The PDK used here is IHP SG13G2 with a modified .lib file: the timing, capacitance and power values were changed, while the .lef, .gds and wire RC files are unchanged. All results below are for the modified .lib, and differ from what the original PDK gives.

**src/rtl/prior_pkg.sv**
```systemverilog
// Shared constants and helpers for the registered priority arbiter.
package prior_pkg;

  localparam logic MODE_FIXED = 1'b0;
  localparam logic MODE_RR    = 1'b1;

  // Value the rotating pointer takes out of reset: the top index, so the
  // first round-robin pass behaves like fixed priority.
  function automatic int unsigned reset_ptr(input int unsigned n);
    return n - 1;
  endfunction

endpackage

```
**src/rtl/prior_arb_if.sv**
```systemverilog
// Request/grant handshake bundle between request sources and prior_arb.
interface prior_arb_if #(
  parameter int unsigned N = 8,
  parameter int unsigned W = $clog2(N)
) ();

  logic         mode;
  logic [N-1:0] req;
  logic         req_valid;
  logic         req_ready;
  logic [W-1:0] grant_idx;
  logic [N-1:0] grant_onehot;
  logic         grant_zero;
  logic         grant_valid;
  logic         grant_ready;

  // Request source / result consumer side
  modport master (
    output mode, req, req_valid, grant_ready,
    input  req_ready, grant_idx, grant_onehot, grant_zero, grant_valid
  );

  // Arbiter side
  modport slave (
    input  mode, req, req_valid, grant_ready,
    output req_ready, grant_idx, grant_onehot, grant_zero, grant_valid
  );

endinterface

```
**src/rtl/prior_find.sv**
```systemverilog
// Combinational search for the highest set request bit at or below start,
// wrapping from index 0 back to N-1.
module prior_find
  import prior_pkg::*;
#(
  parameter int unsigned N = 8,
  parameter int unsigned W = $clog2(N)
) (
  input  logic [N-1:0] req,
  input  logic [W-1:0] start,
  output logic [W-1:0] idx,
  output logic [N-1:0] onehot,
  output logic         zero
);

  logic [2*N-1:0] dbl;
  logic [2*N-1:0] masked;
  int unsigned    hi;

  // Doubled vector: upper copy covers start..0, lower copy supplies the wrap
  // N-1..start+1. Bits above start+N are masked, so the highest survivor
  // is the winner, reduced modulo N.
  always_comb begin
    dbl    = {req, req};
    masked = '0;
    hi     = 0;
    zero   = ~|req;
    idx    = '0;
    onehot = '0;
    for (int unsigned i = 0; i < 2 * N; i++) begin
      if (i <= 32'(start) + N) masked[i] = dbl[i];
    end
    for (int unsigned i = 0; i < 2 * N; i++) begin
      if (masked[i]) hi = i;
    end
    if (!zero) begin
      idx = (hi >= N) ? W'(hi - N) : W'(hi);
      for (int unsigned i = 0; i < N; i++) begin
        onehot[i] = (idx == W'(i));
      end
    end
  end

endmodule

```
**src/rtl/prior_arb.sv**
```systemverilog
// Registered priority encoder/arbiter: fixed-priority or round-robin winner
// selection over a valid/ready handshake, result one cycle after accept.
module prior_arb
  import prior_pkg::*;
#(
  parameter int unsigned N = 8,
  parameter int unsigned W = $clog2(N)
) (
  input logic       clk,
  input logic       rst,
  prior_arb_if.slave bus
);

  logic [W-1:0] ptr;
  logic [W-1:0] start;
  logic [W-1:0] f_idx;
  logic [N-1:0] f_onehot;
  logic         f_zero;
  logic         accept;

  logic [W-1:0] idx_q;
  logic [N-1:0] onehot_q;
  logic         zero_q;
  logic         valid_q;

  // Handshake: the output register may reload on the cycle it drains.
  always_comb begin
    bus.req_ready = !valid_q || bus.grant_ready;
    accept        = bus.req_valid && bus.req_ready;
    start         = (bus.mode == MODE_RR) ? ptr : W'(N - 1);
  end

  prior_find #(
    .N (N),
    .W (W)
  ) u_find (
    .req    (bus.req),
    .start  (start),
    .idx    (f_idx),
    .onehot (f_onehot),
    .zero   (f_zero)
  );

  // Output register and rotating pointer; both frozen while the consumer stalls.
  always_ff @(posedge clk or posedge rst) begin
    if (rst) begin
      idx_q    <= '0;
      onehot_q <= '0;
      zero_q   <= 1'b0;
      valid_q  <= 1'b0;
      ptr      <= W'(reset_ptr(N));
    end else if (accept) begin
      idx_q    <= f_idx;
      onehot_q <= f_onehot;
      zero_q   <= f_zero;
      valid_q  <= 1'b1;
      if (bus.mode == MODE_RR && !f_zero) begin
        ptr <= (f_idx == '0) ? W'(N - 1) : f_idx - W'(1);
      end
    end else if (bus.grant_ready) begin
      valid_q <= 1'b0;
    end
  end

  // Drive the registered result onto the bus.
  always_comb begin
    bus.grant_idx    = idx_q;
    bus.grant_onehot = onehot_q;
    bus.grant_zero   = zero_q;
    bus.grant_valid  = valid_q;
  end

endmodule

```
**src/flat_wrapper.sv**
```systemverilog
// flat-port wrapper written by rule: the top's interface ports become plain ports
module prior_arb_flat import prior_pkg::*;
#(
  parameter int unsigned N = 8,
  parameter int unsigned W = $clog2(N)
)
  (clk, rst, bus_mode, bus_req, bus_req_valid, bus_grant_ready, bus_req_ready, bus_grant_idx, bus_grant_onehot, bus_grant_zero, bus_grant_valid);
  prior_arb_if #(.N(N), .W(W)) bus_i ();
  input logic clk;
  input logic rst;
  input wire logic [$bits(bus_i.mode)-1:0] bus_mode;
  input wire logic [$bits(bus_i.req)-1:0] bus_req;
  input wire logic [$bits(bus_i.req_valid)-1:0] bus_req_valid;
  input wire logic [$bits(bus_i.grant_ready)-1:0] bus_grant_ready;
  output wire logic [$bits(bus_i.req_ready)-1:0] bus_req_ready;
  output wire logic [$bits(bus_i.grant_idx)-1:0] bus_grant_idx;
  output wire logic [$bits(bus_i.grant_onehot)-1:0] bus_grant_onehot;
  output wire logic [$bits(bus_i.grant_zero)-1:0] bus_grant_zero;
  output wire logic [$bits(bus_i.grant_valid)-1:0] bus_grant_valid;
  assign bus_i.mode = bus_mode;
  assign bus_i.req = bus_req;
  assign bus_i.req_valid = bus_req_valid;
  assign bus_i.grant_ready = bus_grant_ready;
  assign bus_req_ready = bus_i.req_ready;
  assign bus_grant_idx = bus_i.grant_idx;
  assign bus_grant_onehot = bus_i.grant_onehot;
  assign bus_grant_zero = bus_i.grant_zero;
  assign bus_grant_valid = bus_i.grant_valid;
  prior_arb #(.N(N), .W(W)) u_core (.clk(clk), .rst(rst), .bus(bus_i));
endmodule
```
**config.mk**
```make
export PLATFORM = ihp-sg13g2
export DESIGN_NAME = prior_arb_flat
export DESIGN_NICKNAME = d
export VERILOG_FILES = /design/src/rtl/prior_pkg.sv /design/src/rtl/prior_arb_if.sv /design/src/rtl/prior_find.sv /design/src/rtl/prior_arb.sv /design/src/flat_wrapper.sv
export SDC_FILE = /design/constraint.sdc
export NUM_CORES = 1
export LEC_CHECK = 0
export BUFFER_PORTS_ARGS = -buffer_cell sg13g2_buf_4
export CAP_MARGIN = 20
export CORE_AREA = 17 17 80 83
export CTS_BUF_LIST = sg13g2_buf_8
export DETAILED_ROUTE_END_ITERATION = 6
export DIE_AREA = 0 0 97 100
export GPL_TIMING_DRIVEN = 0
export LIB_FILES = /design/modified/sg13g2_stdcell_typ_1p20V_25C.lib
export PLACE_DENSITY_LB_ADDON = 0.2
export SYNTH_ARGS = -nofsm -noshare
export SYNTH_HDL_FRONTEND = slang
export SYNTH_SLANG_ARGS = --single-unit
```
**constraint.sdc**
```tcl
create_clock -name clk -period 4.2 [get_ports clk]
set_clock_uncertainty 0.05 [all_clocks]
set_input_delay 0.21 -clock clk [delete_from_list [all_inputs] [get_ports clk]]
set_output_delay 0.21 -clock clk [all_outputs]
set_load 0.02 [all_outputs]
```
**ihp-sg13g2_excerpts/config.mk**
```make
# Excerpt of ihp-sg13g2/config.mk
# A value set with ?= is a default, which the design's own settings replace.
export DONT_USE_CELLS += \
sg13g2_lgcp_1 \
sg13g2_sighold \
sg13g2_slgcp_1 \
sg13g2_dfrbp_2
export IO_PLACER_V ?= Metal2
export IO_PLACER_H ?= Metal3
export MIN_ROUTING_LAYER    ?= Metal2
export MAX_ROUTING_LAYER    ?= Metal5
```
**ihp-sg13g2_excerpts/tech.lef**
```lef
# Excerpt of ihp-sg13g2/lef/sg13g2_tech.lef
LAYER Metal1
  TYPE ROUTING ;
  DIRECTION HORIZONTAL ;
  PITCH 0.42 ;
  WIDTH 0.16 ;
END Metal1
LAYER Metal2
  TYPE ROUTING ;
  DIRECTION VERTICAL ;
  PITCH 0.48 ;
  WIDTH 0.20 ;
END Metal2
LAYER Metal3
  TYPE ROUTING ;
  DIRECTION HORIZONTAL ;
  PITCH 0.42 ;
  WIDTH 0.20 ;
END Metal3
LAYER Metal4
  TYPE ROUTING ;
  DIRECTION VERTICAL ;
  PITCH 0.48 ;
  WIDTH 0.20 ;
END Metal4
LAYER Metal5
  TYPE ROUTING ;
  DIRECTION HORIZONTAL ;
  PITCH 0.42 ;
  WIDTH 0.20 ;
END Metal5
# Excerpt of ihp-sg13g2/lef/sg13g2_stdcell.lef
SITE CoreSite
  CLASS CORE ;
  SIZE 0.48 BY 3.78 ;
END CoreSite
```
**ihp-sg13g2_excerpts/setRC.tcl**
```tcl
# Excerpt of ihp-sg13g2/setRC.tcl
# Resistance in kohm and capacitance in pF, per um of wire. Final timing uses extracted values instead.
set_layer_rc -layer Metal2 -resistance 2.53519E-03 -capacitance 1.69121E-04
set_layer_rc -layer Metal3 -resistance 1.54329E-03 -capacitance 1.82832E-04
set_layer_rc -layer Metal4 -resistance 6.31424E-04 -capacitance 1.66454E-04
set_layer_rc -layer Metal5 -resistance 6.84051E-04 -capacitance 8.57431E-05
set_wire_rc -signal -resistance 2.07259E-03 -capacitance 1.73072E-04
set_wire_rc -clock -resistance 2.48603E-03 -capacitance 1.44812E-04
```
**ihp-sg13g2_excerpts/modified/cells.lib**
```liberty
/* modified .lib: these are not the original PDK's values */
/* Excerpt of the modified library that the flow read. Cells: for some kinds of gate, the type with
   the most instances after synthesis of the first run. It also covers part of the worst setup path
   after synthesis of the first run. Some of that path's arcs have their delay table, with only the
   index points near the path's slews and loads. The other tables are samples, cut to their first
   index points. Other cells, attributes and tables are omitted. */
/* /design/modified/sg13g2_stdcell_typ_1p20V_25C.lib (modified) */
library (sg13g2_stdcell_typ_1p20V_25C) {
  delay_model : table_lookup;
  capacitive_load_unit (1,pf);
  leakage_power_unit : "1pW";
  time_unit : "1ns";
  voltage_unit : "1V";
  nom_voltage : 1.2;
  power_lut_template (POWER_7x7ds1) {
    variable_1 : input_transition_time;
    variable_2 : total_output_net_capacitance;
  }
  lu_table_template (TIMING_DELAY_7x7ds1) {
    variable_1 : input_net_transition;
    variable_2 : total_output_net_capacitance;
  }
  power_lut_template (passive_POWER_7x1ds1) {
    variable_1 : input_transition_time;
  }
  cell (sg13g2_a21oi_1) {
    area : 9.072;
    cell_leakage_power : 70.9757;
    pin (Y) {
      direction : "output";
      function : "!((A1*A2)+B1)";
      timing () {
        related_pin : "A2";
        timing_sense : negative_unate;
        timing_type : combinational;
        cell_rise (TIMING_DELAY_7x7ds1) {
          index_1 ("0.0966, 0.174, 0.3294");
          index_2 ("0.001, 0.0234");
          values ( \
            "0.114712, 0.303099", \
            "0.138188, 0.341517", \
            "0.168857, 0.409249" \
          );
        }
      }
    }
    pin (A1) {
      direction : "input";
      capacitance : 0.00373726;
      rise_capacitance : 0.00370254;
      fall_capacitance : 0.00377198;
    }
    pin (A2) {
      direction : "input";
      capacitance : 0.00378137;
      rise_capacitance : 0.00383882;
      fall_capacitance : 0.00372392;
    }
    pin (B1) {
      direction : "input";
      capacitance : 0.00356908;
      rise_capacitance : 0.00365651;
      fall_capacitance : 0.00348166;
    }
  }
  cell (sg13g2_and2_1) {
    area : 9.072;
    cell_leakage_power : 101.831;
    pin (X) {
      direction : "output";
      function : "(A*B)";
      timing () {
        related_pin : "A";
        timing_sense : positive_unate;
        timing_type : combinational;
        cell_rise (TIMING_DELAY_7x7ds1) {
          index_1 ("0.0186, 0.0966, 0.174");
          index_2 ("0.001, 0.0234, 0.039");
          values ( \
            "0.0841978, 0.171554, 0.227057", \
            "0.125079, 0.213671, 0.269077", \
            "0.151906, 0.241548, 0.297241" \
          );
        }
      }
    }
    pin (A) {
      direction : "input";
      capacitance : 0.00246628;
      rise_capacitance : 0.00246804;
      fall_capacitance : 0.00246452;
    }
    pin (B) {
      direction : "input";
      capacitance : 0.00246004;
      rise_capacitance : 0.00251181;
      fall_capacitance : 0.00240826;
    }
  }
  cell (sg13g2_buf_8) {
    area : 23.5872;
    cell_leakage_power : 775.813;
    pin (X) {
      direction : "output";
      function : "A";
      timing () {
        related_pin : "A";
        timing_sense : positive_unate;
        timing_type : combinational;
        cell_rise (TIMING_DELAY_7x7ds1) {
          index_1 ("0.0186, 0.0966, 0.174");
          index_2 ("0.001, 0.1872");
          values ( \
            "0.104478, 0.24069", \
            "0.175179, 0.31359", \
            "0.221176, 0.363259" \
          );
        }
      }
    }
    pin (A) {
      direction : "input";
      capacitance : 0.00890841;
      rise_capacitance : 0.0090572;
      fall_capacitance : 0.00875963;
    }
  }
  cell (sg13g2_dfrbpq_1) {
    area : 48.9888;
    cell_leakage_power : 510.516;
    pin (Q) {
      direction : "output";
      function : "IQ";
      timing () {
        related_pin : "CLK";
        timing_sense : non_unate;
        timing_type : rising_edge;
        cell_rise (TIMING_DELAY_7x7ds1) {
          index_1 ("0.0186, 0.0966, 0.174");
          index_2 ("0.001, 0.0234, 0.039");
          values ( \
            "0.259478, 0.367783, 0.439688", \
            "0.321846, 0.431105, 0.503202", \
            "0.364456, 0.473515, 0.545594" \
          );
        }
      }
    }
    pin (CLK) {
      direction : "input";
      capacitance : 0.00326822;
      rise_capacitance : 0.00350383;
      fall_capacitance : 0.00299334;
      internal_power () {
        rise_power (passive_POWER_7x1ds1) {
          index_1 ("0.0186, 0.0966, 0.174");
          values ( \
            "0.0100526, 0.00970106, 0.00972508" \
          );
        }
      }
    }
    pin (D) {
      direction : "input";
      capacitance : 0.00167515;
      rise_capacitance : 0.00166325;
      fall_capacitance : 0.00168707;
    }
    pin (RESET_B) {
      direction : "input";
      capacitance : 0.00600226;
      rise_capacitance : 0.00601398;
      fall_capacitance : 0.00599249;
    }
    ff (IQ,IQN) {
      clear : "RESET_B'";
      clocked_on : "CLK";
      next_state : "D";
    }
  }
  cell (sg13g2_inv_1) {
    area : 5.4432;
    cell_leakage_power : 35.9118;
    pin (Y) {
      direction : "output";
      function : "!(A)";
      timing () {
        related_pin : "A";
        timing_sense : negative_unate;
        timing_type : combinational;
        cell_rise (TIMING_DELAY_7x7ds1) {
          index_1 ("0.0186, 0.0966, 0.174");
          index_2 ("0.001, 0.0234");
          values ( \
            "0.0265285, 0.109517", \
            "0.0513851, 0.164319", \
            "0.0638025, 0.207729" \
          );
        }
      }
    }
    pin (A) {
      direction : "input";
      capacitance : 0.00246601;
      rise_capacitance : 0.00251051;
      fall_capacitance : 0.00242151;
    }
  }
  cell (sg13g2_mux2_1) {
    area : 18.144;
    cell_leakage_power : 145.34;
    pin (X) {
      direction : "output";
      function : "(!S*A0)+(S*A1)";
      timing () {
        related_pin : "A0";
        timing_sense : positive_unate;
        timing_type : combinational;
        cell_rise (TIMING_DELAY_7x7ds1) {
          index_1 ("0.0186, 0.0966, 0.174");
          index_2 ("0.001, 0.0234, 0.039");
          values ( \
            "0.129086, 0.244473, 0.317002", \
            "0.187112, 0.303043, 0.375729", \
            "0.226598, 0.343989, 0.416909" \
          );
        }
      }
    }
    pin (A0) {
      direction : "input";
      capacitance : 0.00239127;
      rise_capacitance : 0.00242779;
      fall_capacitance : 0.00235475;
    }
    pin (A1) {
      direction : "input";
      capacitance : 0.00248076;
      rise_capacitance : 0.00251713;
      fall_capacitance : 0.0024444;
    }
    pin (S) {
      direction : "input";
      capacitance : 0.00434327;
      rise_capacitance : 0.00438307;
      fall_capacitance : 0.00430347;
    }
  }
  cell (sg13g2_nand2_1) {
    area : 7.2576;
    cell_leakage_power : 83.683;
    pin (Y) {
      direction : "output";
      function : "!(A*B)";
      internal_power () {
        related_pin : "B";
        rise_power (POWER_7x7ds1) {
          index_1 ("0.0186, 0.0966, 0.174");
          index_2 ("0.001, 0.0234, 0.039");
          values ( \
            "0.00159206, 0.00171248, 0.00169234", \
            "0.00146756, 0.00160138, 0.00160562", \
            "0.00156251, 0.00155105, 0.00158133" \
          );
        }
      }
    }
    pin (A) {
      direction : "input";
      capacitance : 0.00337654;
      rise_capacitance : 0.00342534;
      fall_capacitance : 0.00332774;
    }
    pin (B) {
      direction : "input";
      capacitance : 0.0034844;
      rise_capacitance : 0.00362236;
      fall_capacitance : 0.00334643;
    }
  }
  cell (sg13g2_nand2b_1) {
    area : 9.072;
    pin (Y) {
      direction : "output";
      function : "!(!A_N*B)";
      timing () {
        related_pin : "A_N";
        timing_sense : positive_unate;
        timing_type : combinational;
        cell_rise (TIMING_DELAY_7x7ds1) {
          index_1 ("0.3294, 0.6408, 1.263");
          index_2 ("0.001, 0.0234");
          values ( \
            "0.249087, 0.375152", \
            "0.322371, 0.45978", \
            "0.422571, 0.582688" \
          );
        }
      }
    }
    pin (A_N) {
      direction : "input";
      capacitance : 0.00262335;
      rise_capacitance : 0.00265836;
      fall_capacitance : 0.00258834;
    }
    pin (B) {
      direction : "input";
      capacitance : 0.00353968;
      rise_capacitance : 0.00367814;
      fall_capacitance : 0.00340124;
    }
  }
  cell (sg13g2_nor2b_1) {
    area : 9.072;
    cell_leakage_power : 136.771;
    pin (Y) {
      direction : "output";
      function : "!(A+!B_N)";
      timing () {
        related_pin : "A";
        timing_sense : negative_unate;
        timing_type : combinational;
        cell_rise (TIMING_DELAY_7x7ds1) {
          index_1 ("0.0186, 0.0966");
          index_2 ("0.001, 0.0234");
          values ( \
            "0.059341, 0.282388", \
            "0.0978669, 0.341645" \
          );
        }
      }
    }
    pin (A) {
      direction : "input";
      capacitance : 0.00347894;
      rise_capacitance : 0.00356688;
      fall_capacitance : 0.003391;
    }
    pin (B_N) {
      direction : "input";
      capacitance : 0.00269646;
      rise_capacitance : 0.00273239;
      fall_capacitance : 0.00266053;
    }
  }
  cell (sg13g2_o21ai_1) {
    area : 9.072;
    cell_leakage_power : 75.984;
    pin (Y) {
      direction : "output";
      function : "!((A1+A2)*B1)";
      timing () {
        related_pin : "A2";
        timing_sense : negative_unate;
        timing_type : combinational;
        cell_rise (TIMING_DELAY_7x7ds1) {
          index_1 ("0.0966, 0.174");
          index_2 ("0.001, 0.0234, 0.039");
          values ( \
            "0.164368, 0.471225, 0.672669", \
            "0.202974, 0.536307, 0.73857" \
          );
        }
      }
      internal_power () {
        related_pin : "B1";
        rise_power (POWER_7x7ds1) {
          index_1 ("0.0186, 0.0966");
          index_2 ("0.001, 0.0234");
          values ( \
            "0.00186423, 0.00242956", \
            "0.00169541, 0.00216974" \
          );
        }
      }
    }
    pin (A1) {
      direction : "input";
      capacitance : 0.00401214;
      rise_capacitance : 0.00412237;
      fall_capacitance : 0.00390191;
    }
    pin (A2) {
      direction : "input";
      capacitance : 0.00397531;
      rise_capacitance : 0.00419777;
      fall_capacitance : 0.00375286;
    }
    pin (B1) {
      direction : "input";
      capacitance : 0.00381946;
      rise_capacitance : 0.00392655;
      fall_capacitance : 0.00371237;
    }
  }
  cell (sg13g2_or2_1) {
    area : 9.072;
    cell_leakage_power : 89.6181;
    pin (X) {
      direction : "output";
      function : "(A+B)";
      timing () {
        related_pin : "A";
        timing_sense : positive_unate;
        timing_type : combinational;
        cell_rise (TIMING_DELAY_7x7ds1) {
          index_1 ("0.0186, 0.0966");
          index_2 ("0.001, 0.0234, 0.039");
          values ( \
            "0.0603124, 0.130905, 0.177378", \
            "0.100078, 0.17123, 0.21776" \
          );
        }
      }
    }
    pin (A) {
      direction : "input";
      capacitance : 0.002765;
      rise_capacitance : 0.00275442;
      fall_capacitance : 0.00277557;
    }
    pin (B) {
      direction : "input";
      capacitance : 0.00257277;
      rise_capacitance : 0.00263084;
      fall_capacitance : 0.0025147;
    }
  }
  cell (sg13g2_xor2_1) {
    area : 14.5152;
    cell_leakage_power : 173.728;
    pin (X) {
      direction : "output";
      function : "(A^B)";
      timing () {
        related_pin : "A";
        timing_sense : non_unate;
        timing_type : combinational;
        cell_rise (TIMING_DELAY_7x7ds1) {
          index_1 ("0.0186, 0.0966, 0.174");
          index_2 ("0.001, 0.0234, 0.039");
          values ( \
            "0.09866, 0.320321, 0.472135", \
            "0.146731, 0.375929, 0.528237", \
            "0.176148, 0.422738, 0.576322" \
          );
        }
      }
    }
    pin (A) {
      direction : "input";
      capacitance : 0.00706668;
      rise_capacitance : 0.00715079;
      fall_capacitance : 0.00698256;
    }
    pin (B) {
      direction : "input";
      capacitance : 0.0063168;
      rise_capacitance : 0.00641663;
      fall_capacitance : 0.00621697;
    }
  }
}
```
# results with the modified .lib
* Word level (Yosys, flattened, before mapping)
Index checks and enable logic that the tools add are counted.
** Storage, ports and cells
- Register bits after elaboration :: 16
- Bits of input ports :: 13
- Output and inout bits :: 14
- Word-level logic and storage cells :: 78
** Cells by class
- Add/sub/neg operators :: 3
- $lt $le $gt $ge :: 16
- Eq/ne operators :: 7
- Multiplexer cells :: 37
- Reduce and logical (&&, ||, !) cells :: 10
** Operator list (number)
- 2-to-1 mux 32 bit :: 14
- less-or-equal comparator 4 x 32 -> 1 bit (first input constant) :: 7
- less-or-equal comparator 3 x 32 -> 1 bit (first input constant) :: 4
- less-or-equal comparator 2 x 32 -> 1 bit (first input constant) :: 2
- greater-or-equal comparator 32 x 4 -> 1 bit (second input constant) :: 1
- less-or-equal comparator 1 x 32 -> 1 bit (first input constant) :: 1
- 2-to-1 mux 1 bit :: 18
- == test 3 bit (second input constant) :: 4
- 2-to-1 mux 3 bit :: 4
- 2-to-1 mux 8 bit :: 1
- OR reduction 8 bit :: 1
- == test 3 x 2 -> 1 bit (second input constant) :: 2
- logical NOT 3 bit :: 2
- subtractor 3 x 1 -> 3 bit (second input constant) :: 2
- adder 3 x 4 -> 5 bit (second input constant) :: 1
- less-or-equal comparator 4 x 5 -> 1 bit (first input constant) :: 1
- == test 3 x 1 -> 1 bit (second input constant) :: 1
- logical AND 1 bit :: 2
- logical NOT 1 bit :: 2
- AND reduction 2 bit :: 1
- nonzero test 2 bit :: 1
- logical OR 1 bit :: 1

* Logic depth before layout (Yosys ltp)
Gate-level depths: netlist of the first run.
- Word-level depth :: 24
- Depth in mapped cells :: 8
- Mapped depth without buffers :: 7

* Cells and area by module
From an unflattened synthesis of the first run, not the netlist that was laid out.
** Unflattened totals
- Cells, all modules :: 122
- Area, all modules :: 1986.7 sq um
** Modules (own cells, without submodules)
- prior_arb :: times used 1, cells each 44, area each 1193.9 sq um, sequential area each 783.8 sq um
- prior_find :: times used 1, cells each 78, area each 792.8 sq um, sequential area each 0.0 sq um

* Worst setup path before layout of the first run
Ideal clock, no wire load.
- Kind :: register to register
- Start point :: register u_core.ptr[1]
- End point :: register u_core.ptr[1]
- Library setup time :: 0.206 ns
- Arrival :: 1.995 ns
- Data required time :: 3.944 ns
- Path slack :: 1.949 ns
- Stages on the path, launching flop included :: 9
- Buffers on the path :: 1
- Period minus slack after synthesis :: 2.251 ns
- Path through :: dfrbpq_1 -> buf_8 -> nand4_1 -> a21oi_1 -> a22oi_1 -> o21ai_1 -> nand2b_1 -> a21oi_1 -> a21o_1
** Between the ends
- Word-level cells in the longest chain between the ends :: 24
- Elaborated cells between the ends (all ways) :: 54
- Those cells by class :: add/sub (3); order compare (16); mux (34); reduce/logical (1)
** RTL lines
- start, declared :: RTL line prior_arb.sv:14 : logic [W-1:0] ptr;
- start signal, assigned :: RTL line prior_arb.sv:51 : ptr <= W'(reset_ptr(N));
- start signal, assigned :: RTL line prior_arb.sv:58 : ptr <= (f_idx == '0) ? W'(N - 1) : f_idx - W'(1);
- 2-to-1 mux 3 bit * :: RTL line prior_arb.sv:30 : start = (bus.mode == MODE_RR) ? ptr : W'(N - 1);
- adder 3 x 4 -> 5 bit * :: RTL line prior_find.sv:31 : if (i <= 32'(start) + N) masked[i] = dbl[i];
- less-or-equal comparator 1 x 32 -> 1 bit :: RTL line prior_find.sv:31
- 2-to-1 mux 1 bit :: RTL line prior_find.sv:31
- 2-to-1 mux 1 bit :: RTL line prior_find.sv:34 : if (masked[i]) hi = i;
- 2-to-1 mux 32 bit (13 in series) :: RTL line prior_find.sv:34
- 2-to-1 mux 32 bit * :: RTL line prior_find.sv:34
- greater-or-equal comparator 32 x 4 -> 1 bit / subtractor 3 x 1 -> 3 bit (equally long branches) :: RTL line prior_find.sv:37 : idx = (hi >= N) ? W'(hi - N) : W'(hi);
- 2-to-1 mux 3 bit * :: RTL line prior_find.sv:37
- 2-to-1 mux 3 bit * :: RTL line prior_find.sv:36 : if (!zero) begin
- subtractor 3 x 1 -> 3 bit / logical NOT 3 bit (equally long branches) :: RTL line prior_arb.sv:58
- 2-to-1 mux 3 bit * :: RTL line prior_arb.sv:58
Mark *: on every way between the ends. The rest lies on a longest branch, timed or not.
A chain may end at the register's enable or synchronous reset.

* Worst setup path after layout of the first run
- Start point :: register u_core.ptr[1]
- End point :: register u_core.onehot_q[6], in the netlist u_core.bus.grant_onehot[6]
** Between the ends
- Word-level cells in the longest chain between the ends :: 23
- Elaborated cells between the ends (all ways) :: 52
- Those cells by class :: add/sub (2); order compare (16); eq/ne (1); mux (33)
** RTL lines
- 2-to-1 mux 3 bit * :: RTL line prior_arb.sv:30
- adder 3 x 4 -> 5 bit * :: RTL line prior_find.sv:31
- less-or-equal comparator 1 x 32 -> 1 bit :: RTL line prior_find.sv:31
- 2-to-1 mux 1 bit :: RTL line prior_find.sv:31
- 2-to-1 mux 1 bit :: RTL line prior_find.sv:34
- 2-to-1 mux 32 bit (13 in series) :: RTL line prior_find.sv:34
- 2-to-1 mux 32 bit * :: RTL line prior_find.sv:34
- greater-or-equal comparator 32 x 4 -> 1 bit / subtractor 3 x 1 -> 3 bit (equally long branches) :: RTL line prior_find.sv:37
- 2-to-1 mux 3 bit * :: RTL line prior_find.sv:37
- == test 3 bit * :: RTL line prior_find.sv:39 : onehot[i] = (idx == W'(i));
- 2-to-1 mux 8 bit * :: RTL line prior_find.sv:36
- end signal, assigned :: RTL line prior_arb.sv:54 : onehot_q <= f_onehot;
- end, declared :: RTL line prior_arb.sv:22 : logic [N-1:0] onehot_q;
Marks and branches as above.

* The excerpt's cells in the synthesized netlist of the first run
** Instances and area
- nand2_1 :: number 17, area of all instances 123.4 sq um
- dfrbpq_1 :: number 16, area of all instances 783.8 sq um
- o21ai_1 :: number 16, area of all instances 145.2 sq um
- nand2b_1 :: number 10, area of all instances 90.7 sq um
- a21oi_1 :: number 8, area of all instances 72.6 sq um
- inv_1 :: number 5, area of all instances 27.2 sq um
- nor2b_1 :: number 4, area of all instances 36.3 sq um
- buf_8 :: number 3, area of all instances 70.8 sq um
- or2_1 :: number 3, area of all instances 27.2 sq um
- mux2_1 :: number 2, area of all instances 36.3 sq um
- and2_1 :: number 2, area of all instances 18.1 sq um
- xor2_1 :: number 1, area of all instances 14.5 sq um
- types not in the excerpt (11) :: number 25, area of all instances 279.3 sq um
- total :: number 112, area of all instances 1725.4 sq um

* Worst setup path after synthesis of the first run, arc by arc
Ideal clock, no wire load.
** Start of the path
- Kind :: register to register
- Clock arrival at the launching flip-flop :: 0.0000 ns
** Arcs
- dfrbpq_1 :: arc CLK -> Q, edge in and out rise -> rise, slew at the input 0.0000 ns, fanout 1, load capacitance 0.0091 pF, cell delay 0.2835 ns, output arrival 0.2835 ns
- buf_8 :: arc A -> X, edge in and out rise -> rise, slew at the input 0.0798 ns, fanout 10, load capacitance 0.0342 pF, cell delay 0.1846 ns, output arrival 0.4680 ns
- nand4_1 :: arc C -> Y, edge in and out rise -> fall, slew at the input 0.0617 ns, fanout 1, load capacitance 0.0037 pF, cell delay 0.2110 ns, output arrival 0.6790 ns
- a21oi_1 :: arc A2 -> Y, edge in and out fall -> rise, slew at the input 0.1622 ns, fanout 3, load capacitance 0.0104 pF, cell delay 0.2187 ns, output arrival 0.8977 ns
- a22oi_1 :: arc B2 -> Y, edge in and out rise -> fall, slew at the input 0.1697 ns, fanout 1, load capacitance 0.0038 pF, cell delay 0.1235 ns, output arrival 1.0212 ns
- o21ai_1 :: arc A2 -> Y, edge in and out fall -> rise, slew at the input 0.1075 ns, fanout 5, load capacitance 0.0148 pF, cell delay 0.3611 ns, output arrival 1.3823 ns
- nand2b_1 :: arc A_N -> Y, edge in and out rise -> rise, slew at the input 0.3475 ns, fanout 3, load capacitance 0.0120 pF, cell delay 0.3153 ns, output arrival 1.6976 ns
- a21oi_1 :: arc A1 -> Y, edge in and out rise -> fall, slew at the input 0.1572 ns, fanout 1, load capacitance 0.0032 pF, cell delay 0.1308 ns, output arrival 1.8284 ns
- a21o_1 :: arc B1 -> X, edge in and out fall -> fall, slew at the input 0.0873 ns, fanout 1, load capacitance 0.0017 pF, cell delay 0.1665 ns, output arrival 1.9950 ns
** At the end point
- Arrival :: 1.9950 ns
- Data required time :: 3.9436 ns
- Path slack :: 1.9486 ns

# results with the modified .lib
==> results of run 1 <==
cell usage after synthesis (all sizes together):
library cell / n
and2: 2
mux2: 3
xor2: 1
nand3b: 2
nand2b: 10
a221oi: 3
nand2: 17
o21ai: 16
a21oi: 8
a21o: 4
dfrbpq: 16
buf: 5
a22oi: 3
nand3: 2
inv: 5
nor2: 2
nor3: 3
or2: 5
nor2b: 4
nand4: 1
cells in the final DEF, fill, tap and decap left out, drive strengths merged:
master / n
inv: 5
a221oi: 3
a22oi: 3
nor3: 3
nand2b: 10
nand3: 2
a21oi: 8
xor2: 1
nand4: 1
nor2b: 4
nor2: 2
and2: 2
dfrbpq: 16
nand2: 17
a21o: 4
o21ai: 16
mux2: 3
buf: 41
or2: 5
nand3b: 2
routing by layer:
metal	up-vias	GRT usage (%)	wire (um)
Metal1	477	-	-
Metal2	398	14.7	1930
Metal3	15	8.01	1380
Metal4	0	0	69
Metal5	-	0	0
path summary, 6_finish.rpt:
path | start | to | slack (ns) | depth (start not counted)
setup / recovery | u_core.ptr[1] | u_core.bus.grant_onehot[6] | 1.04 | 8
hold / removal | bus_req_valid | u_core.bus.grant_valid | 0.20 | 2
setup reg to reg | u_core.ptr[1] | u_core.bus.grant_onehot[6] | 1.04 | 8
hold reg to reg | u_core.bus.grant_zero | u_core.bus.grant_zero | 0.45 | 2
max in group asynchronous | rst | u_core.ptr[1] | 2.55 | 4
min in group asynchronous | rst | u_core.bus.grant_onehot[6] | 0.25 | 2
worst max-delay path, delay by kind of cell, from the launching register on:
kind	cells	cell delay [ns]
AND/OR/NAND/NOR	2	0.78
buffers and inverters	2	0.49
flip-flops	1	0.32
AO/OA/AOI/OAI	4	1.23
registers in the layout, summed over array words and instances, names as in the netlist:
name and count:
u_core.bus.grant_onehot 8, u_core.bus.grant_valid 1, u_core.bus.grant_idx 3, u_core.ptr 3, u_core.bus.grant_zero 1
metrics by stage:
stage	instances	util [%]	hold slack [ns]	setup slack (ns)	total power [W]
final	148	59.6	0.201	1.04	0.000509
after global routing	148	59.6	0.208	0.761	0.000535
after CTS	148	59.6	0.195	1.05	0.000512
after detailed placement	143	56.5	0.433	1.10	0.000397
after global placement	137	55.3	0.425	1.53	0.000391
after floorplan	112	-	0.344	1.95	0.000342
cells by family (layout without fill, tap and decap cells):
kind of cell / count (synthesis) / count (layout) / share of synthesized area, %
xor+xnor: 1 / 1 / 0.841
simple gates: 48 / 48 / 24.0
compound gates: 34 / 34 / 20.0
mux: 3 / 3 / 3.26
buf+inv: 10 / 46 / 6.52
flops: 16 / 16 / 45.4
final cells by class:
type	instances	area share (%)
Multi-Input combinational cell	86	36.9
Sequential cell	16	34.8
Timing Repair Buffer	31	18.1
Clock buffer	5	5.24
Buffer	5	3.79
Inverter	5	1.21
power breakdown:
group          internal (W)  switching, W
logic             0.0000726     0.0000806
registers          0.000226     0.0000150
clock network     0.0000721     0.0000420
==> metrics.md, run 1 <==
| Metric | Value |
|---|---|
| Worst Path Required | `4.15 ns` |
| # fillers | `around 210` |
| Largest net degree at the start of global routing | `9` |
| Antenna violations before repair | `0` |
| Max_cap viols | `0` |
| Post-synthesis average cell area | `about 15 um^2` |
| Hold buffer count at CTS | `0` |
| Placed cell area | `roughly 0.0021 mm^2` |
| Post-route DRC | `0` |
| 1st-pass router iterations | `4` |
| Synth warn | `1` |
| Final Hold Fails | `0` |
| Final clock period utilization by the worst path | `between 70% and 80%` |
| GP Congestion | `roughly 0.47` |
| Syn Nets | `between 100 and 150` |
| Clock Latency Late Sink | `between 0.2 and 0.3 ns` |
| Fmax | `317 MHz` |
| Pin slew with the least headroom to its limit | `0.505 ns` |
| Final WL | `roughly 3400 um` |
| Min Tclk post-route | `roughly 3.2 ns` |
| Max Buffers Root-to-Sink | `2` |
| Cell area after layout | `between 0.002 and 0.0025 mm^2` |
| Synth area leaders | `dfrbpq_1 45%, o21ai_1 8.4%, nand2_1 7.2%` |
| Starting density of the core | `45.7%` |
| Post-DR vias/cell | `roughly 6` |
| Crit path arrival time | `a little over 3 ns` |
| Share of layout cells above drive strength 1 | `roughly 24%` |
| Total Routing Usage GR | `under 10%` |
| Relative slew slack | `between 70% and 80%` |
| Syn Inst Count | `112` |
| Vias in the first global route | `between 900 and 1000` |
| Status | `finished, final reports clean` |
| Clock slew seen by the registers of the worst setup and hold paths | `roughly 0.050 ns` |
| CP cell instances | `buf_8 -> buf_1 -> nand4_1 -> a21oi_1 -> a22oi_1 -> o21ai_1 -> nand2b_1 -> o21ai_1` |
| Io pins | `27` |
| Synthesized area | `0.00173 mm^2` |
| Post-CTS Setup Inserts | `0` |
| Vias post-DR | `890` |
| Reg area | `around 780 um^2` |
| Pwr/cell area | `226 mW/mm^2` |
| Antenna-violating nets left | `0` |
| HPWL after DPL | `2810 um` |
| LEAKAGE | `a little over 90 nW` |
| WL per Instance | `22.9 um` |
| Final setup viols | `0` |
| Die area | `around 0.0097 mm^2` |
| GRT overflow | `0` |
| Area share of the largest cell type after synthesis | `between 40% and 50%` |
| P&R area growth vs syn | `30.4%` |
| Die W | `between 90 and 100 um` |
| Endpoint class of the critical path | `register` |
| Ant. Diodes | `0` |
| First DRT Iteration DRCs | `between 50 and 60` |
| VDD IR max | `0.00240 V` |
| Register bit total from synthesis | `16` |
| Core area | `0.00377 mm^2` |
| Critical Path Fanout Max | `8` |
| # Taps | `0` |
| Crit-path slowest cell | `o21ai_1` |
| First-pass GRT wire length | `~5800 um` |
| Setup TNS | `0 ns` |
| Max-fanout violation count | `0` |
| Worst Setup Path Type | `register to register` |
| Worst hold path type | `primary input to register` |
| Clock sinks | `16` |
| CTS tree | `built` |
| Slew Limit Fails | `0` |
| Slowest cell delay on critical path | `0.49 ns` |
| Synth unique cells | `23` |
| PortBufs | `25` |
| H-tree levels | `2` |
| Std-Cell Rows | `16` |
| CTS root buf | `buf_8` |
| Synth area leader | `dfrbpq_1` |
| CP Launch Type | `register` |
| Post-cts sizing count | `0` |
| Sequential area share after synthesis | `a little under half` |
| Total CTS buffers | `5` |
| Die Ht | `100 um` |
| Nets | `approximately 160` |
| Cell mode on critical path | `o21ai_1` |
| RSZ-0062 raised after global routing | `false` |
| Footprint of the multi-input gates | `roughly 830 um^2` |
Note: power is estimated with default switching activity, not from simulation.
==> run 2, diff against run 1 <==
==> constraint.sdc (replaced) <==
create_clock -name clk -period 2.8 [get_ports clk]
set_clock_uncertainty 0.05 [all_clocks]
set_input_delay 0.14 -clock clk [delete_from_list [all_inputs] [get_ports clk]]
set_output_delay 0.14 -clock clk [all_outputs]
set_load 0.02 [all_outputs]
# results with the modified .lib
==> run 2 against run 1 <==
Compared with the run above:
- register-to-register slack worse by 0.89 ns
- worst setup slack worse by 0.89 ns
- global-route usage is 0.13 points higher
- via count is 3.8% higher
- hold slack worse by 0.071 ns
- clock power is 50% higher
- critical path depth is 1 higher
- sequential power is 52% higher
- cell area is 3.9% higher
- first-iteration DRC count is 47% higher
- largest cell class unchanged
==> metrics.md, run 2 (synthesis results as in run 1) <==
| Metric | Value |
|---|---|
| Max-fanout violation count | `0 (unchanged)` |
| Clock Latency Late Sink | `0.28 ns (about the same)` |
| Comb power frac | `31.2% (+1.1 points)` |
| Reg2reg start | `u_core.ptr[1]` |
| Worst Path Required | `2.84 ns (-1.31 ns)` |
| Most frequent cells in the layout | `25 x buf_4, 17 x nand2_1, 16 x o21ai_1, 16 x buf_1, 13 x dfrbpq_1` |
| Dpl ws | `-0.304 ns (-1.40 ns)` |
| Slew Limit Fails | `0 (unchanged)` |
| # Taps | `0 (unchanged)` |
| Max Buffers Root-to-Sink | `2 (unchanged)` |
| PnR worst setup slack | `0.154 ns (-0.889 ns)` |
| Power share of the clock group | `21.9% (-0.5 points)` |
| Min Tclk post-route | `2.65 ns (-0.511 ns)` |
| Relative slew slack | `81.3% (+1.4 points)` |
| CTS root buf | `buf_8` |
| WL per Instance | `22.4 um (-1.9%)` |
| GRT overflow | `0 (unchanged)` |
| Net Sw Frac | `27.4% (+0.29 points)` |
| DR WL Metal3 | `1420 um (+2.7%)` |
| Hold Path Depth | `2 (unchanged)` |
| Setup TNS | `0 ns (unchanged)` |
| Worst Setup Path Type | `register to register` |
| VDD IR max | `0.00194 V (-19%)` |
| Crit path arrival time | `2.68 ns (-0.42 ns)` |
| Commonest non-fill, non-tap cell in the layout | `buf_4` |
| Antenna-violating nets left | `0 (unchanged)` |
| Total CTS buffers | `5 (unchanged)` |
| Pin slew with the least headroom to its limit | `0.469 ns (-0.0356 ns)` |
| Reg-to-reg slack, setup | `0.15 ns (-0.89 ns)` |
| NetSw | `0.000214 W (+55%)` |
| LEAKAGE | `89.0 nW (-2.7%)` |
| Largest net degree at the start of global routing | `9 (unchanged)` |
| Antenna violations before repair | `0 (unchanged)` |
| Fmax | `378 MHz (+19%)` |
| Endpoint class of the critical path | `register` |
| Nets | `173 (+6.1%)` |
| Share of layout cells above drive strength 1 | `26.6% (+2.3 points)` |
| Worst hold path type | `primary input to register` |
| Pwr/cell area | `335 mW/mm^2 (+48%)` |
| Final setup viols | `0 (unchanged)` |
| Vias post-DR | `924 (+3.8%)` |
| H-tree levels | `2 (unchanged)` |
| Metal2 WL | `2070 um (+7.0%)` |
| P&R area growth vs syn | `35.4%` |
| Ant. Diodes | `0 (unchanged)` |
| Die area | `0.00970 mm^2 (unchanged)` |
| Starting density of the core | `45.7% (unchanged)` |
| Total Routing Usage GR | `5.55% (+0.13 points)` |
| Max_cap viols | `0 (unchanged)` |
| # fillers | `202 (-2.4%)` |
| GP Congestion | `0.474 (unchanged)` |
| Vias in the first global route | `976 (+4.2%)` |
| Reg2reg end | `u_core.ptr[1]` |
| Core area | `0.00377 mm^2 (unchanged)` |
| Io pins | `27 (unchanged)` |
| Critical Path Fanout Max | `8 (unchanged)` |
| Post-route DRC | `0 (unchanged)` |
| Clock slew seen by the registers of the worst setup and hold paths | `0.05 ns (about the same)` |
| Max FFs per register | `8 (unchanged)` |
| 1st-pass router iterations | `4 (unchanged)` |
| First DRT Iteration DRCs | `75 (+47%)` |
| Seq pwr share | `46.9% (-0.5 points)` |
| DR top layer | `Metal4` |
| CP Launch Type | `register` |
| Status | `finished, final reports clean` |
| Std-Cell Rows | `16 (unchanged)` |
| Hold buffer count at CTS | `0 (unchanged)` |
| Final clock period utilization by the worst path | `94.5% (+19 points)` |
| HPWL after DPL | `2810 um (unchanged)` |
| Metal4 WL | `54 um (-22%)` |
| Hold Path Sink | `u_core.bus.grant_valid` |
| CTS tree | `built` |
| First-pass GRT wire length | `5940 um (+3.0%)` |
| Post-DR vias/cell | `5.85 (-2.8%)` |
| Die W | `97 um (unchanged)` |
| PortBufs | `25 (unchanged)` |
| Pint | `0.000568 W (+53%)` |
| Final Hold Fails | `0 (unchanged)` |
| Worst hold start | `bus_req_valid` |
| Final WL | `3540 um (+4.7%)` |
| Clock sinks | `16 (unchanged)` |
| Die Ht | `100 um (unchanged)` |
| Worst r2r path cells | `9 (+1)` |
run 2: cell count changes in the layout (fill, tap and decap cells not counted), sizes merged:
cell  previous run  this run
buf             41        51
run 2: worst max path at each step:
stage	from	end	slack, ns	cells after the start
floorplan	u_core.ptr[1]	u_core.ptr[1]	0.55	8
global placement	u_core.ptr[2]	u_core.bus.grant_onehot[2]	0.13	6
detailed placement	u_core.ptr[1]	u_core.bus.grant_onehot[6]	-0.30	8
CTS	u_core.ptr[1]	u_core.ptr[2]	0.01	10
global route	u_core.ptr[2]	u_core.bus.grant_onehot[6]	-0.05	6
finish	u_core.ptr[1]	u_core.ptr[1]	0.15	9
run 2: repair_timing:
action,CTS,global route
pin swaps,6,5
setup endpoints to repair,9,11
resized for setup,5,6
setup buffers,6,6
run 2: critical path, cell delays in order (launching register included):
cell      delay, ns
dfrbpq_2       0.34
buf_8          0.18
nand4_1        0.30
a21oi_2        0.24
a22oi_1        0.14
o21ai_1        0.34
buf_1          0.28
nand2b_1       0.25
a21oi_1        0.16
a21o_1         0.18
run 2: final cells by class:
class | count | area, um^2 | area share (%)
Multi-Input combinational cell | 86 | 835 | 35.7
Sequential cell | 16 | 789 | 33.8
Timing Repair Buffer | 43 | 530 | 22.7
Clock buffer | 5 | 118 | 5.05
Buffer | 3 | 38.1 | 1.63
Inverter | 5 | 27.2 | 1.16
run 2: metal layers:
layer   vias up  track usage (%)
Metal3       17             8.17
Metal5        -                0
Metal2      410             15.1
Metal1      497                -
Metal4        0                0
run 2: per-stage QoR:
stage | power, W | hold WS [ns] | util [%] | instance area (um^2) | cells
after floorplan | 0.000513 | 0.274 | - | 1730 | 112
after global placement | 0.000587 | 0.420 | 55.3 | 2090 | 137
after detailed placement | 0.000596 | 0.433 | 56.5 | 2130 | 143
after CTS | 0.000786 | 0.125 | 61.4 | 2320 | 154
after global routing | 0.000823 | 0.136 | 61.9 | 2340 | 158
final | 0.000782 | 0.130 | 61.9 | 2340 | 158
run 2: power groups by stage:
stage               sequential (W)  clock [W]  combinational (W)
floorplan                 0.000380          0           0.000132
global placement          0.000365          0           0.000222
detailed placement        0.000367          0           0.000229
CTS                       0.000363   0.000173           0.000251
global route              0.000373   0.000183           0.000267
finish                    0.000366   0.000171           0.000244
==> run 3, diff against run 2 <==
--- a/config.mk
+++ b/config.mk
@@ -14,6 +14,7 @@
 export GPL_TIMING_DRIVEN = 0
 export LIB_FILES = /design/modified/sg13g2_stdcell_typ_1p20V_25C.lib
 export PLACE_DENSITY_LB_ADDON = 0.2
+export RECOVER_POWER = 100
 export SYNTH_ARGS = -nofsm -noshare
 export SYNTH_HDL_FRONTEND = slang
 export SYNTH_SLANG_ARGS = --single-unit
# results with the modified .lib
==> run 3 against run 2 <==
Compared with the run above:
- sequential cell count is the same
- worst setup slack about the same
- routed wire length is essentially flat
- first-iteration DRC count grew 4.0%
- power shrank 2.7%
- die area did not move
- combinational power shrank 7%
- hold slack hardly changed
- final cell count stayed put
- sequential share of layout area up 1.5 points
- cell area decreased by 4.3%
- critical endpoint unchanged
- largest cell class unchanged
==> metrics.md, run 3 (synthesis results as in run 1) <==
| Metric | Value |
|---|---|
| Max FFs per register | `8 (unchanged)` |
| Pwr/cell area | `340 mW/mm^2 (+1.8%)` |
| DR WL Metal3 | `1420 um (unchanged)` |
| P&R area growth vs syn | `29.5%` |
| Vias in the first global route | `976 (unchanged)` |
| WL per Instance | `22.4 um (about the same)` |
| Clock sinks | `16 (unchanged)` |
| CTS tree | `built` |
| Most frequent cells in the layout | `30 x buf_1, 17 x nand2_1, 16 x o21ai_1` |
| Final Hold Fails | `0 (unchanged)` |
| Slew Limit Fails | `0 (unchanged)` |
| Commonest non-fill, non-tap cell in the layout | `buf_1` |
| Total Routing Usage GR | `5.55% (unchanged)` |
| Core area | `0.00377 mm^2 (unchanged)` |
| CP Launch Type | `register` |
| GRT overflow | `0 (unchanged)` |
| Io pins | `27 (unchanged)` |
| Relative slew slack | `81.2% (about the same)` |
| Max-fanout violation count | `0 (unchanged)` |
| Nets | `173 (unchanged)` |
| Worst Path Required | `2.84 ns (about the same)` |
| VDD IR max | `0.00194 V (-0.23%)` |
| WHS | `0.130 ns (+0.000270 ns)` |
| Endpoint class of the critical path | `register` |
| First-pass GRT wire length | `5940 um (unchanged)` |
| H-tree levels | `2 (unchanged)` |
| LEAKAGE | `89.2 nW (+0.15%)` |
| Worst hold path type | `primary input to register` |
| GP Congestion | `0.474 (unchanged)` |
| Antenna violations before repair | `0 (unchanged)` |
| Final WL | `3540 um (about the same)` |
| Crit path arrival time | `2.68 ns (about the same)` |
| HPWL after DPL | `2810 um (unchanged)` |
| Starting density of the core | `45.7% (unchanged)` |
| Clock slew seen by the registers of the worst setup and hold paths | `0.05 ns (about the same)` |
| 1st-pass router iterations | `4 (unchanged)` |
| # Taps | `0 (unchanged)` |
| Post-DR vias/cell | `5.84 (-0.22%)` |
| Share of layout cells above drive strength 1 | `17.1% (-9.5 points)` |
| Antenna-violating nets left | `0 (unchanged)` |
| Die W | `97 um (unchanged)` |
| Final clock period utilization by the worst path | `94.5% (about the same)` |
| Total CTS buffers | `5 (unchanged)` |
| CTS root buf | `buf_8` |
| PortBufs | `25 (unchanged)` |
| Metal2 WL | `2070 um (about the same)` |
| Final Core Density | `59.2% (-2.7 points)` |
| Max_cap viols | `0 (unchanged)` |
| Max Buffers Root-to-Sink | `2 (unchanged)` |
| Metal4 WL | `54 um (unchanged)` |
| Die area | `0.00970 mm^2 (unchanged)` |
| Post-route DRC | `0 (unchanged)` |
| Final setup viols | `0 (unchanged)` |
| Ant. Diodes | `0 (unchanged)` |
| Largest net degree at the start of global routing | `9 (unchanged)` |
| Pin slew with the least headroom to its limit | `0.470 ns (+0.00107 ns)` |
| Min Tclk post-route | `2.65 ns (-0.000437 ns)` |
| Vias post-DR | `922 (-0.22%)` |
| # fillers | `216 (+6.9%)` |
| Total power | `0.000761 W (-2.7%)` |
| Clock Latency Late Sink | `0.28 ns (about the same)` |
| Hold buffer count at CTS | `0 (unchanged)` |
| Worst Setup Path Type | `register to register` |
| Std-Cell Rows | `16 (unchanged)` |
| Critical Path Fanout Max | `8 (unchanged)` |
| First DRT Iteration DRCs | `78 (+4.0%)` |
| Die Ht | `100 um (unchanged)` |
| DR top layer | `Metal4` |
| Fmax | `378 MHz (about the same)` |
| Status | `finished, final reports clean` |
-- run 3: changes by cell type in the layout (fill, tap and decap cells not counted), sizes merged --
cell	before	now
buf	51	50
dlygate4sd2	0	1
-- run 3: final cells by class --
class,count,area [um^2],share of cell area (%)
Clock buffer,5,118,5.28
Multi-Input combinational cell,86,835,37.3
Inverter,5,27.2,1.22
Sequential cell,16,789,35.3
Buffer,3,38.1,1.70
Timing Repair Buffer,43,428,19.2
-- run 3: final timing paths --
path / start / to / slack, ns / cells after the start
setup reg to reg: u_core.ptr[1] / u_core.ptr[1] / 0.15 / 9
hold reg to reg: u_core.bus.grant_zero / u_core.bus.grant_zero / 0.45 / 2
setup / recovery: u_core.ptr[1] / u_core.ptr[1] / 0.15 / 9
hold / removal: bus_req_valid / u_core.bus.grant_valid / 0.13 / 2
min in group asynchronous: rst / u_core.bus.grant_onehot[6] / 0.43 / 2
max in group asynchronous: rst / u_core.ptr[1] / 0.98 / 4
-- run 3: through the flow --
stage          cells  TNS (ns)  setup WS (ns)  instance area, um^2
2_1_floorplan    112         0          0.549                 1730
3_3_place_gp     137         0          0.130                 2090
3_5_place_dp     143     -1.52         -0.304                 2130
4_1_cts          154         0         0.0139                 2320
5_1_grt          158    -0.107        -0.0516                 2240
6_report         158         0          0.154                 2240
-- run 3: per-layer routing --
metal | global-route usage, % | vias to the layer above
Metal1 | - | 496
Metal2 | 15.1 | 409
Metal3 | 8.17 | 17
Metal4 | 0 | 0
Metal5 | 0 | -
-- run 3: repair_timing --
item                                    CTS  global route
resized for setup                         5             6
setup buffers                             6             6
pin swaps                                 6             5
endpoints found under the setup margin    9            11
-- run 3: worst max-delay path: stages (launching register included) --
cell	delay [ns]
dfrbpq_2	0.34
buf_8	0.18
nand4_1	0.30
a21oi_2	0.24
a22oi_1	0.14
o21ai_1	0.34
buf_1	0.28
nand2b_1	0.25
a21oi_1	0.16
a21o_1	0.18
-- run 3: report_power, final --
group	internal (W)	switching (W)
sequential	0.000342	0.0000225
combinational	0.0000993	0.000126
clock	0.000108	0.0000626
total	0.000549	0.000211
